$ cat config.mk
export PLATFORM = asap7
export DESIGN_NAME = posit_decoder_gen
export DESIGN_NICKNAME = d
export VERILOG_FILES = /design/src/rtl/posit_pkg.sv /design/src/rtl/posit_abs.sv /design/src/rtl/posit_decoder_gen.sv
export SDC_FILE = /design/constraint.sdc
export NUM_CORES = 1
export LEC_CHECK = 0
export BUFFER_PORTS_ARGS = -buffer_cell BUFx2_ASAP7_75t_R
export CORE_ASPECT_RATIO = 2
export CORE_MARGIN = 1
export CORE_UTILIZATION = 54
export CORNER = BC
export DETAILED_ROUTE_END_ITERATION = 16
export PLACE_DENSITY = 0.78
export SLEW_MARGIN = 10
export SYNTH_ARGS = -nofsm -noshare
export SYNTH_HDL_FRONTEND = slang
export SYNTH_SLANG_ARGS = --single-unit
$ cat constraint.sdc
# times in ps, capacitances in fF
create_clock -name clk -period 239 [get_ports clk]
set_input_delay 71.7 -clock clk [delete_from_list [all_inputs] [get_ports clk]]
set_output_delay 71.7 -clock clk [all_outputs]
set_load 3 [all_outputs]
$ cat src/rtl/posit_pkg.sv
// Shared types and constants for the posit decoder.
// Latency: n/a (declarations only).
// Backpressure: n/a.
package posit_pkg;

    // Decoder sequencing: one field is peeled off the word per state.
    typedef enum logic [2:0] {
        ST_IDLE   = 3'd0,
        ST_SIGN   = 3'd1,
        ST_REGIME = 3'd2,
        ST_EXP    = 3'd3,
        ST_FRAC   = 3'd4,
        ST_DONE   = 3'd5
    } state_t;

    // Width of the signed regime value k for an n-bit posit.
    // k spans -(n-1)..n-2, so clog2(n) magnitude bits plus a sign bit.
    function automatic int kw_of(input int n);
        return $clog2(n) + 1;
    endfunction

    // Special encodings, right-aligned in a 64-bit container.
    // nar=0 gives the zero pattern, nar=1 gives NaR (MSB set, rest clear).
    function automatic logic [63:0] special_pattern(input int n, input logic nar);
        return nar ? (64'd1 << (n - 1)) : 64'd0;
    endfunction

endpackage

$ cat src/rtl/posit_abs.sv
// Conditional two's-complement negation of an N-bit word.
// Latency: combinational, zero cycles.
// Backpressure: none, pure function of its inputs.
module posit_abs #(
    parameter int N = 32
) (
    input  logic         neg,
    input  logic [N-1:0] in_word,
    output logic [N-1:0] abs_word
);

    localparam logic [N-1:0] ONE = N'(1);

    // Negative posits are decoded from their magnitude; positives pass through.
    always_comb begin
        abs_word = in_word;
        if (neg) begin
            abs_word = ~in_word + ONE;
        end
    end

endmodule

$ cat src/rtl/posit_decoder_gen.sv
// Multi-cycle posit field decoder: sign, regime k, exponent, mantissa, zero/NaR.
// Latency: 2 edges to done for zero/NaR; otherwise SIGN + regime bits + EXP + FRAC + DONE.
// Backpressure: start is only sampled in IDLE; requests while busy are dropped.
module posit_decoder_gen
    import posit_pkg::*;
#(
    parameter int N  = 32,
    parameter int ES = 3,
    localparam int KW = kw_of(N)
) (
    input  logic          clk,
    input  logic          rst,
    input  logic          start,
    input  logic [N-1:0]  posit_num,
    output logic          busy,
    output logic          done,
    output logic          sign,
    output logic [KW-1:0] k,
    output logic [ES-1:0] exp_value,
    output logic [N-1:0]  mantissa,
    output logic          is_zero,
    output logic          is_nar
);

    localparam logic [63:0]   ZERO64   = special_pattern(N, 1'b0);
    localparam logic [63:0]   NAR64    = special_pattern(N, 1'b1);
    localparam logic [N-1:0]  ZERO_PAT = ZERO64[N-1:0];
    localparam logic [N-1:0]  NAR_PAT  = NAR64[N-1:0];
    // The regime can occupy at most every bit after the sign.
    localparam logic [KW-1:0] RUN_MAX  = KW'(N - 1);
    localparam logic [KW-1:0] ONE_KW   = KW'(1);

    state_t        state_q, state_d;
    logic [N-1:0]  sr_q, sr_d;
    logic [KW-1:0] run_q, run_d;
    logic          rbit_q, rbit_d;
    logic          busy_q, busy_d;
    logic          done_q, done_d;
    logic          sign_q, sign_d;
    logic [KW-1:0] k_q, k_d;
    logic [ES-1:0] exp_q, exp_d;
    logic [N-1:0]  mant_q, mant_d;
    logic          zero_q, zero_d;
    logic          nar_q, nar_d;
    logic [N-1:0]  abs_word;

    // A run of ones of length r encodes k = r-1; a run of zeros encodes k = -r.
    function automatic logic [KW-1:0] regime_k(input logic ones, input logic [KW-1:0] run);
        return ones ? (run - ONE_KW) : (~run + ONE_KW);
    endfunction

    posit_abs #(
        .N(N)
    ) u_abs (
        .neg      (sr_q[N-1]),
        .in_word  (sr_q),
        .abs_word (abs_word)
    );

    // Next-state and datapath: the shift register is consumed MSB first, zeros fill in.
    always_comb begin
        state_d = state_q;
        sr_d    = sr_q;
        run_d   = run_q;
        rbit_d  = rbit_q;
        busy_d  = busy_q;
        done_d  = 1'b0;
        sign_d  = sign_q;
        k_d     = k_q;
        exp_d   = exp_q;
        mant_d  = mant_q;
        zero_d  = zero_q;
        nar_d   = nar_q;

        case (state_q)
            ST_IDLE: begin
                if (start) begin
                    sr_d    = posit_num;
                    run_d   = '0;
                    busy_d  = 1'b1;
                    state_d = ST_SIGN;
                end
            end

            ST_SIGN: begin
                sign_d = sr_q[N-1];
                if ((sr_q == ZERO_PAT) || (sr_q == NAR_PAT)) begin
                    // Special encodings carry no regime/exponent/fraction.
                    zero_d  = (sr_q == ZERO_PAT);
                    nar_d   = (sr_q == NAR_PAT);
                    k_d     = '0;
                    exp_d   = '0;
                    mant_d  = '0;
                    state_d = ST_DONE;
                end else begin
                    zero_d  = 1'b0;
                    nar_d   = 1'b0;
                    // Drop the sign; the first regime bit sets the run polarity.
                    sr_d    = abs_word << 1;
                    rbit_d  = abs_word[N-2];
                    run_d   = '0;
                    state_d = ST_REGIME;
                end
            end

            ST_REGIME: begin
                sr_d = sr_q << 1;
                if (sr_q[N-1] == rbit_q) begin
                    run_d = run_q + ONE_KW;
                    // Run filled the whole word: no terminator to consume.
                    if (run_d == RUN_MAX) begin
                        k_d     = regime_k(rbit_q, run_d);
                        state_d = ST_EXP;
                    end
                end else begin
                    // Opposite bit terminates the run and is consumed here.
                    k_d     = regime_k(rbit_q, run_q);
                    state_d = ST_EXP;
                end
            end

            ST_EXP: begin
                exp_d   = sr_q[N-1 -: ES];
                sr_d    = sr_q << ES;
                state_d = ST_FRAC;
            end

            ST_FRAC: begin
                mant_d  = {1'b1, sr_q[N-1:1]};
                state_d = ST_DONE;
            end

            ST_DONE: begin
                done_d  = 1'b1;
                busy_d  = 1'b0;
                state_d = ST_IDLE;
            end

            default: begin
                busy_d  = 1'b0;
                state_d = ST_IDLE;
            end
        endcase
    end

    // State and output registers; reset abandons any in-flight decode.
    always_ff @(posedge clk or posedge rst) begin
        if (rst) begin
            state_q <= ST_IDLE;
            sr_q    <= '0;
            run_q   <= '0;
            rbit_q  <= 1'b0;
            busy_q  <= 1'b0;
            done_q  <= 1'b0;
            sign_q  <= 1'b0;
            k_q     <= '0;
            exp_q   <= '0;
            mant_q  <= '0;
            zero_q  <= 1'b0;
            nar_q   <= 1'b0;
        end else begin
            state_q <= state_d;
            sr_q    <= sr_d;
            run_q   <= run_d;
            rbit_q  <= rbit_d;
            busy_q  <= busy_d;
            done_q  <= done_d;
            sign_q  <= sign_d;
            k_q     <= k_d;
            exp_q   <= exp_d;
            mant_q  <= mant_d;
            zero_q  <= zero_d;
            nar_q   <= nar_d;
        end
    end

    assign busy      = busy_q;
    assign done      = done_q;
    assign sign      = sign_q;
    assign k         = k_q;
    assign exp_value = exp_q;
    assign mantissa  = mant_q;
    assign is_zero   = zero_q;
    assign is_nar    = nar_q;

endmodule

==> impl_metrics.yaml, run 1 <==
floorplanning:
  io_pins: 81
  num_rows: 67
  start_util_pct: 54.72
  die_h_um: 20.18
  core-area_um2: 163.1
  fp.dieArea_um2: 223.8
  die_x_um: 11.09
synth:
  synth_area_per_cell_um2: 0.1328
  syn_area_um2: 89.27
  ys_ff_latch: 88
  synth.area.top_cells: "DFFASRHQNx1 (37%), OAI21x1 (6.4%), NAND2x1 (5.7%), BUFx2 (5.3%), OR3x1 (5.0%)"
  seq_area_frac_synth_pct: 37.37
  synth.top_cell.area_share_pct: 37.37
  synth_async_sr_flop_share_pct: 100.0
  synthCells: 672
  synth_cell_types: 34
  synth_top_area_cell: "DFFASRHQNx1"
  synth_warnings: 1
  synthFlopType: "DFFASRHQNx1"
sta:
  final_hold_viol_count: 0
  report.final.slew_viol_count: 0
  fmax_mhz: 4251
  slew_headroom_pct: 69.54
  clock-skew-final_ps: 4.142
  tightest_slew_ps: 97.47
  finalCriticalPeriod_ps: 235.3
  finalCritPeriodShare_pct: 98.43
  setup_viol: 0
  rsz0062_at_grt: "false"
  finalSetupTns_ps: 0
critical_path:
  cp-end-kind: "flop"
  startpoint_type: "flop"
  crit_arrival_ps: 272
  crit_required_ps: 275
  path_max_fanout: 25
  worstSetupPathType: "reg -> reg"
clock_network:
  path_clk_slew_ps: 21
  cts_buffers: 9
  cts_resized: 0
  clock_latency_ps: 50
  cts_tree: "done"
  htreeDepth: 3
  clockBufferDepth: 2
  hold_buffers: 0
  cts_setup_buffers: 0
  cts_root_buffer: "BUFx4"
  cts.sinks: 88
layout:
  drive_gt1_share_pct: 32.94
  diodes: 0
  multi_input_area_um2: 46.19
  regArea_um2: 33.36
  finish.utilization_pct: 63.96
  area_growth_pct: 16.89
  postLayoutCellArea_um2: 104.3
  final_cells: 978
  final_nets: 874
  num-fill-cells: 906
status:
  status: "finished clean"
place:
  finalWeightedCongestion: 0.5916
  io_buffers: 80
  place_area_um2: 102.9
  dp_hpwl_um: 1445
  dp_cells: 962
drt:
  drt_iter0_markers: 132
  drc: 0
  vias: 6825
  routed_wl_um: 1909
  drt-pass1-iter-count: 4
  avgViaCountPerCell: 6.979
  wl_m3_um: 1024
  dr.max_layer_used: "M5"
  drt-m2-wl_um: 641
  drtAntennaViolNets: 0
  wl_m4_um: 198
  wl_per_cell_um: 1.952
global_route:
  grt_overflow: 0
  grt_max_degree: 46
  grt_pass1_wl_um: 3036
  grt_usage_pct: 10.50
  grt_pass1_vias: 6250
job:
  maxCapViolCount: 0
power_and_ir_drop:
  p_total_mw: 4.508
  p_leak_nw: 52.60
  vdd_ir_drop_max_v: 0.009977
  power.density_mw_per_mm2: 43200
worst_hold_path:
  hold_path_class: "in -> async"
[placed cells by master, fill, tap and decap left out, types with 11 or more instances in the layout]
cell type,n
NOR2x1,24
AND3x1,21
INVx1,75
NAND2x1,58
AO222x2,14
OA211x2,13
XNOR2x2,22
AO221x1,13
DFFASRHQNx1,88
AND4x1,26
XOR2x2,11
AO21x1,45
OA21x2,37
BUFx3,58
BUFx2,80
TIEHIx1,88
OAI21x1,49
OR3x1,50
[stage by stage]
stage,hold slack [ps],setup slack (ps)
CTS,37.68,9.103
detailed placement,39.41,13.42
global placement,38.42,15.37
finish,38.79,3.742
floorplan,37.16,0.6677
global route,37.29,0.1350
[flip-flops by register name, indices dropped and copies added, names as in the netlist, 3 cells and up]
register / flops
k: 6
run_q: 6
exp_value: 3
sr_q: 32
state_q: 3
mantissa: 32
[report_power, final]
group / internal, mW / switching, mW
Combinational: 1.56 / 1.53
Clock: 0.108 / 0.204
Sequential: 0.904 / 0.206
[cells by family after synthesis]
kind of cell    count (synthesis)  share of synthesized area (%)
other cells                     1                        0.04900
buf+inv                       154                          10.86
simple gates                  210                          21.97
flops                          88                          37.37
xor+xnor                       33                          5.928
compound gates                186                          23.83
[layout make-up]
class,count,area share [%]
well taps,134,3.745
flip-flops and latches,88,31.97
clock inverters,7,0.5449
multi-input cells,429,44.26
tie cells,88,3.689
clock buffers,9,0.8803
inverters,76,3.200
repair buffers,147,11.71
[routing by layer]
layer / up-vias / GRT usage, %
M6: 0 / 0
M3: 449 / 22.58
M2: 3757 / 23.15
M7: - / 0
M4: 55 / 2.686
M5: 0 / 2.517
M1: 2564 / -
[worst paths after layout]
kind | endpoint | slack [ps] | from | depth (start not counted)
worst max-delay path | sr_q[8] | 4 | sr_q[12] | 6
worst min-delay path | is_zero | 39 | rst | 2
worst max register to register | sr_q[8] | 4 | sr_q[12] | 6
worst min register to register | mantissa[31] | 39 | mantissa[31] | 1
max in group asynchronous | sr_q[21] | 138 | rst | 3
min in group clk | mantissa[31] | 39 | mantissa[31] | 1
[synth_stat cells, types with 9 or more instances]
| cell type | count |
|---|---|
| DFFASRHQNx1 | 88 |
| INVx1 | 76 |
| BUFx2 | 65 |
| NAND2x1 | 58 |
| OR3x1 | 51 |
| OAI21x1 | 49 |
| AO21x1 | 45 |
| OA21x2 | 37 |
| AND4x1 | 26 |
| NOR2x1 | 24 |
| XNOR2x2 | 22 |
| AND3x1 | 21 |
| AO222x2 | 14 |
| AO221x1 | 13 |
| OA211x2 | 13 |
| XOR2x2 | 11 |
| AND5x1 | 9 |
[worst max-delay path, stage by stage (launching register included)]
cell and delay, ps:
DFFASRHQNx1 57, AND4x1 33, AND4x1 27, AND4x2 31, OR3x2 19, BUFx6f 19, OA21x2 24
No activity file was read; power rests on OpenSTA's default activity.
==> run 2: changes to the inputs <==
--- a/config.mk
+++ b/config.mk
@@ -15,4 +15,6 @@
 export SLEW_MARGIN = 10
 export SYNTH_ARGS = -nofsm -noshare
 export SYNTH_HDL_FRONTEND = slang
+export SYNTH_HIERARCHICAL = 1
+export SYNTH_MINIMUM_KEEP_SIZE = 0
 export SYNTH_SLANG_ARGS = --single-unit
==> run 2 against run 1 <==
The run now ends with negative setup slack unresolved. Largest cell class unchanged. Combinational power up 22%. Worst hold slack worse by 13 ps. Total power up 17%. Critical path type unchanged. First-iteration DRC count is 7.6% higher. Final cell count grew 6.6%. Clock skew shrank 0.091 ps. Sequential power about the same.
==> impl_metrics.yaml, run 2 <==
place:
  dp_hpwl_um: 1833
  finalWeightedCongestion: 0.6248
  io_buffers: 80
global_route:
  grt_pass1_wl_um: 3659
  grt_max_degree: 39
  grt_pass1_vias: 7154
  grt_usage_pct: 12.92
  grt_overflow: 0
clock_network:
  cts.sinks: 88
  clockBufferDepth: 2
  htreeDepth: 3
  cts_buffers: 9
  cts_tree: "done"
  path_clk_slew_ps: 21
  clock_latency_ps: 50
  cts_root_buffer: "BUFx4"
floorplanning:
  start_util_pct: 54.54
  num_rows: 67
  fp.dieArea_um2: 224.3
  die_h_um: 20.21
  io_pins: 81
  die_x_um: 11.10
  core-area_um2: 164.1
drt:
  drtAntennaViolNets: 0
  vias: 7487
  wl_per_cell_um: 2.278
  drt-pass1-iter-count: 4
  drt_iter0_markers: 142
  drc: 0
  routed_wl_um: 2376
  avgViaCountPerCell: 7.178
critical_path:
  cp_top_family: "compound AO/OA/AOI/OAI gates"
  crit_arrival_ps: 312
  cp-end-kind: "flop"
  critPathMaxStageDelay_ps: 47
  crit_required_ps: 275
  startpoint: "sr_q[0]"
  startpoint_type: "flop"
  path_max_fanout: 8
  worstSetupPathType: "reg -> reg"
  crit_path_top_delay_cell: "DFFASRHQNx1"
  crit_chain: "INVx1 -> OR4x1 -> BUFx6f -> OR3x2 -> OA21x2 -> XOR2x2 -> NAND2x1 -> OA211x2 -> AO21x1 -> AO22x1 -> OAI21x1"
  reg2reg_from: "sr_q[0]"
  cp_num_buf_inv: 2
sta:
  finalCriticalPeriod_ps: 275.8
  finalSetupTns_ps: -458.1
  slew_headroom_pct: 78.65
  rsz0062_at_grt: "true"
  tightest_slew_ps: 68.31
  setup_viol: 25
  report.final.slew_viol_count: 0
  finalCritPeriodShare_pct: 115.4
  clock-skew-final_ps: 4.052
  fmax_mhz: 3625
  final_hold_viol_count: 0
  setup_slack_ps: -36.84
synth:
  synth_warnings: 33
  synthCells: 653
  syn_area_um2: 89.51
  synth_area_per_cell_um2: 0.1371
job:
  maxCapViolCount: 0
power_and_ir_drop:
  vdd_ir_drop_max_v: 0.01086
  power.density_mw_per_mm2: 46910
  p_leak_nw: 60.16
layout:
  regArea_um2: 33.36
  diodes: 0
  num-fill-cells: 888
  most-common-layout-cells: "BUFx3 (106), INVx1 (103), DFFASRHQNx1 (88), TIEHIx1 (88), BUFx2 (81)"
  multi_input_area_um2: 47.09
  finish.utilization_pct: 68.50
  final_common_cell: "BUFx3"
  area_growth_pct: 25.59
  drive_gt1_share_pct: 39.49
  final_nets: 940
status:
  violations: "negative setup slack"
  status: "finished with violations"
worst_hold_path:
  hold_path_class: "in -> async"
==> run 2: cell count changes in the layout (fill, tap and decap cells not counted), sizes merged, moves of 13 or more <==
cell / change
AO221: -13
OAI21: -29
OA22: +14
OR4: +17
AO22: +13
OR3: -36
AOI21: +15
INV: +31
BUF: +58
NOR2: -21
OAI22: +39
AO222: -14
==> run 2: routing by layer <==
| metal | track usage [%] | routed length (um) | up-vias | part of all wire [%] |
|---|---|---|---|---|
| M4 | 2.055 | 204 | 105 | 8.6 |
| M5 | 5.523 | 135 | 0 | 5.7 |
| M2 | 23.77 | 670 | 4123 | 28 |
| M3 | 30.65 | 1365 | 583 | 57 |
| M6 | 0 | 0 | 0 | 0 |
| M1 | - | - | 2676 | - |
| M7 | 0 | 0 | - | 0 |
==> run 2: stage by stage <==
step / instances / cell area, um^2 / setup slack [ps] / total power, mW / hold WS, ps
2_1_floorplan: 740 / 93.37 / -39.07 / 4.002 / 37.34
3_3_place_gp: 1013 / 108.9 / -30.87 / 4.785 / 38.62
3_5_place_dp: 1013 / 108.9 / -34.39 / 4.832 / 38.65
4_1_cts: 1033 / 111.1 / -32.83 / 5.212 / 25.13
5_1_grt: 1043 / 112.4 / -37.27 / 5.412 / 24.18
6_report: 1043 / 112.4 / -36.84 / 5.273 / 26.20
==> run 2: worst paths after layout <==
kind / to / slack, ps / depth (start not counted)
max in group asynchronous: mantissa[19] / 160 / 3
min in group clk: mantissa[20] / 39 / 1
max reg2reg: sr_q[21] / -37 / 11
min: sr_q[2] / 26 / 2
min reg2reg: mantissa[20] / 39 / 1
max: sr_q[21] / -37 / 11
==> run 2: power by group <==
part	leakage [nW]	internal, mW	total (mW)	switching (mW)
registers	9.99	0.924	1.13	0.210
logic	48.8	1.85	3.78	1.93
clock network	1.37	0.156	0.354	0.198
==> run 2: area by class of cell <==
cell class	instances	share of cell area (%)
Clock buffer	11	1.232
Inverter	110	4.384
Clock inverter	4	0.2853
Multi-Input combinational cell	405	41.89
Tie cell	88	3.424
Timing Repair Buffer	203	15.63
Tap cell	134	3.476
Sequential cell	88	29.68
==> run 2: worst register-to-register path: cells and delay by family (launching register included) <==
family | cells | stage delay (ps)
and+or+nand+nor | 3 | 70
xor gates and xnor gates | 1 | 24
DFF | 1 | 47
AOI/OAI and AO/OA | 5 | 93
buffers and inverters | 2 | 28
==> run 2: repair_timing <==
action | in CTS | in global routing
pin swaps | 16 | 13
hold buffers | 0 | 0
setup buffers | 5 | 9
gates resized for setup | 1 | 13
gates cloned | 0 | 2
endpoints found under the setup margin | 23 | 47
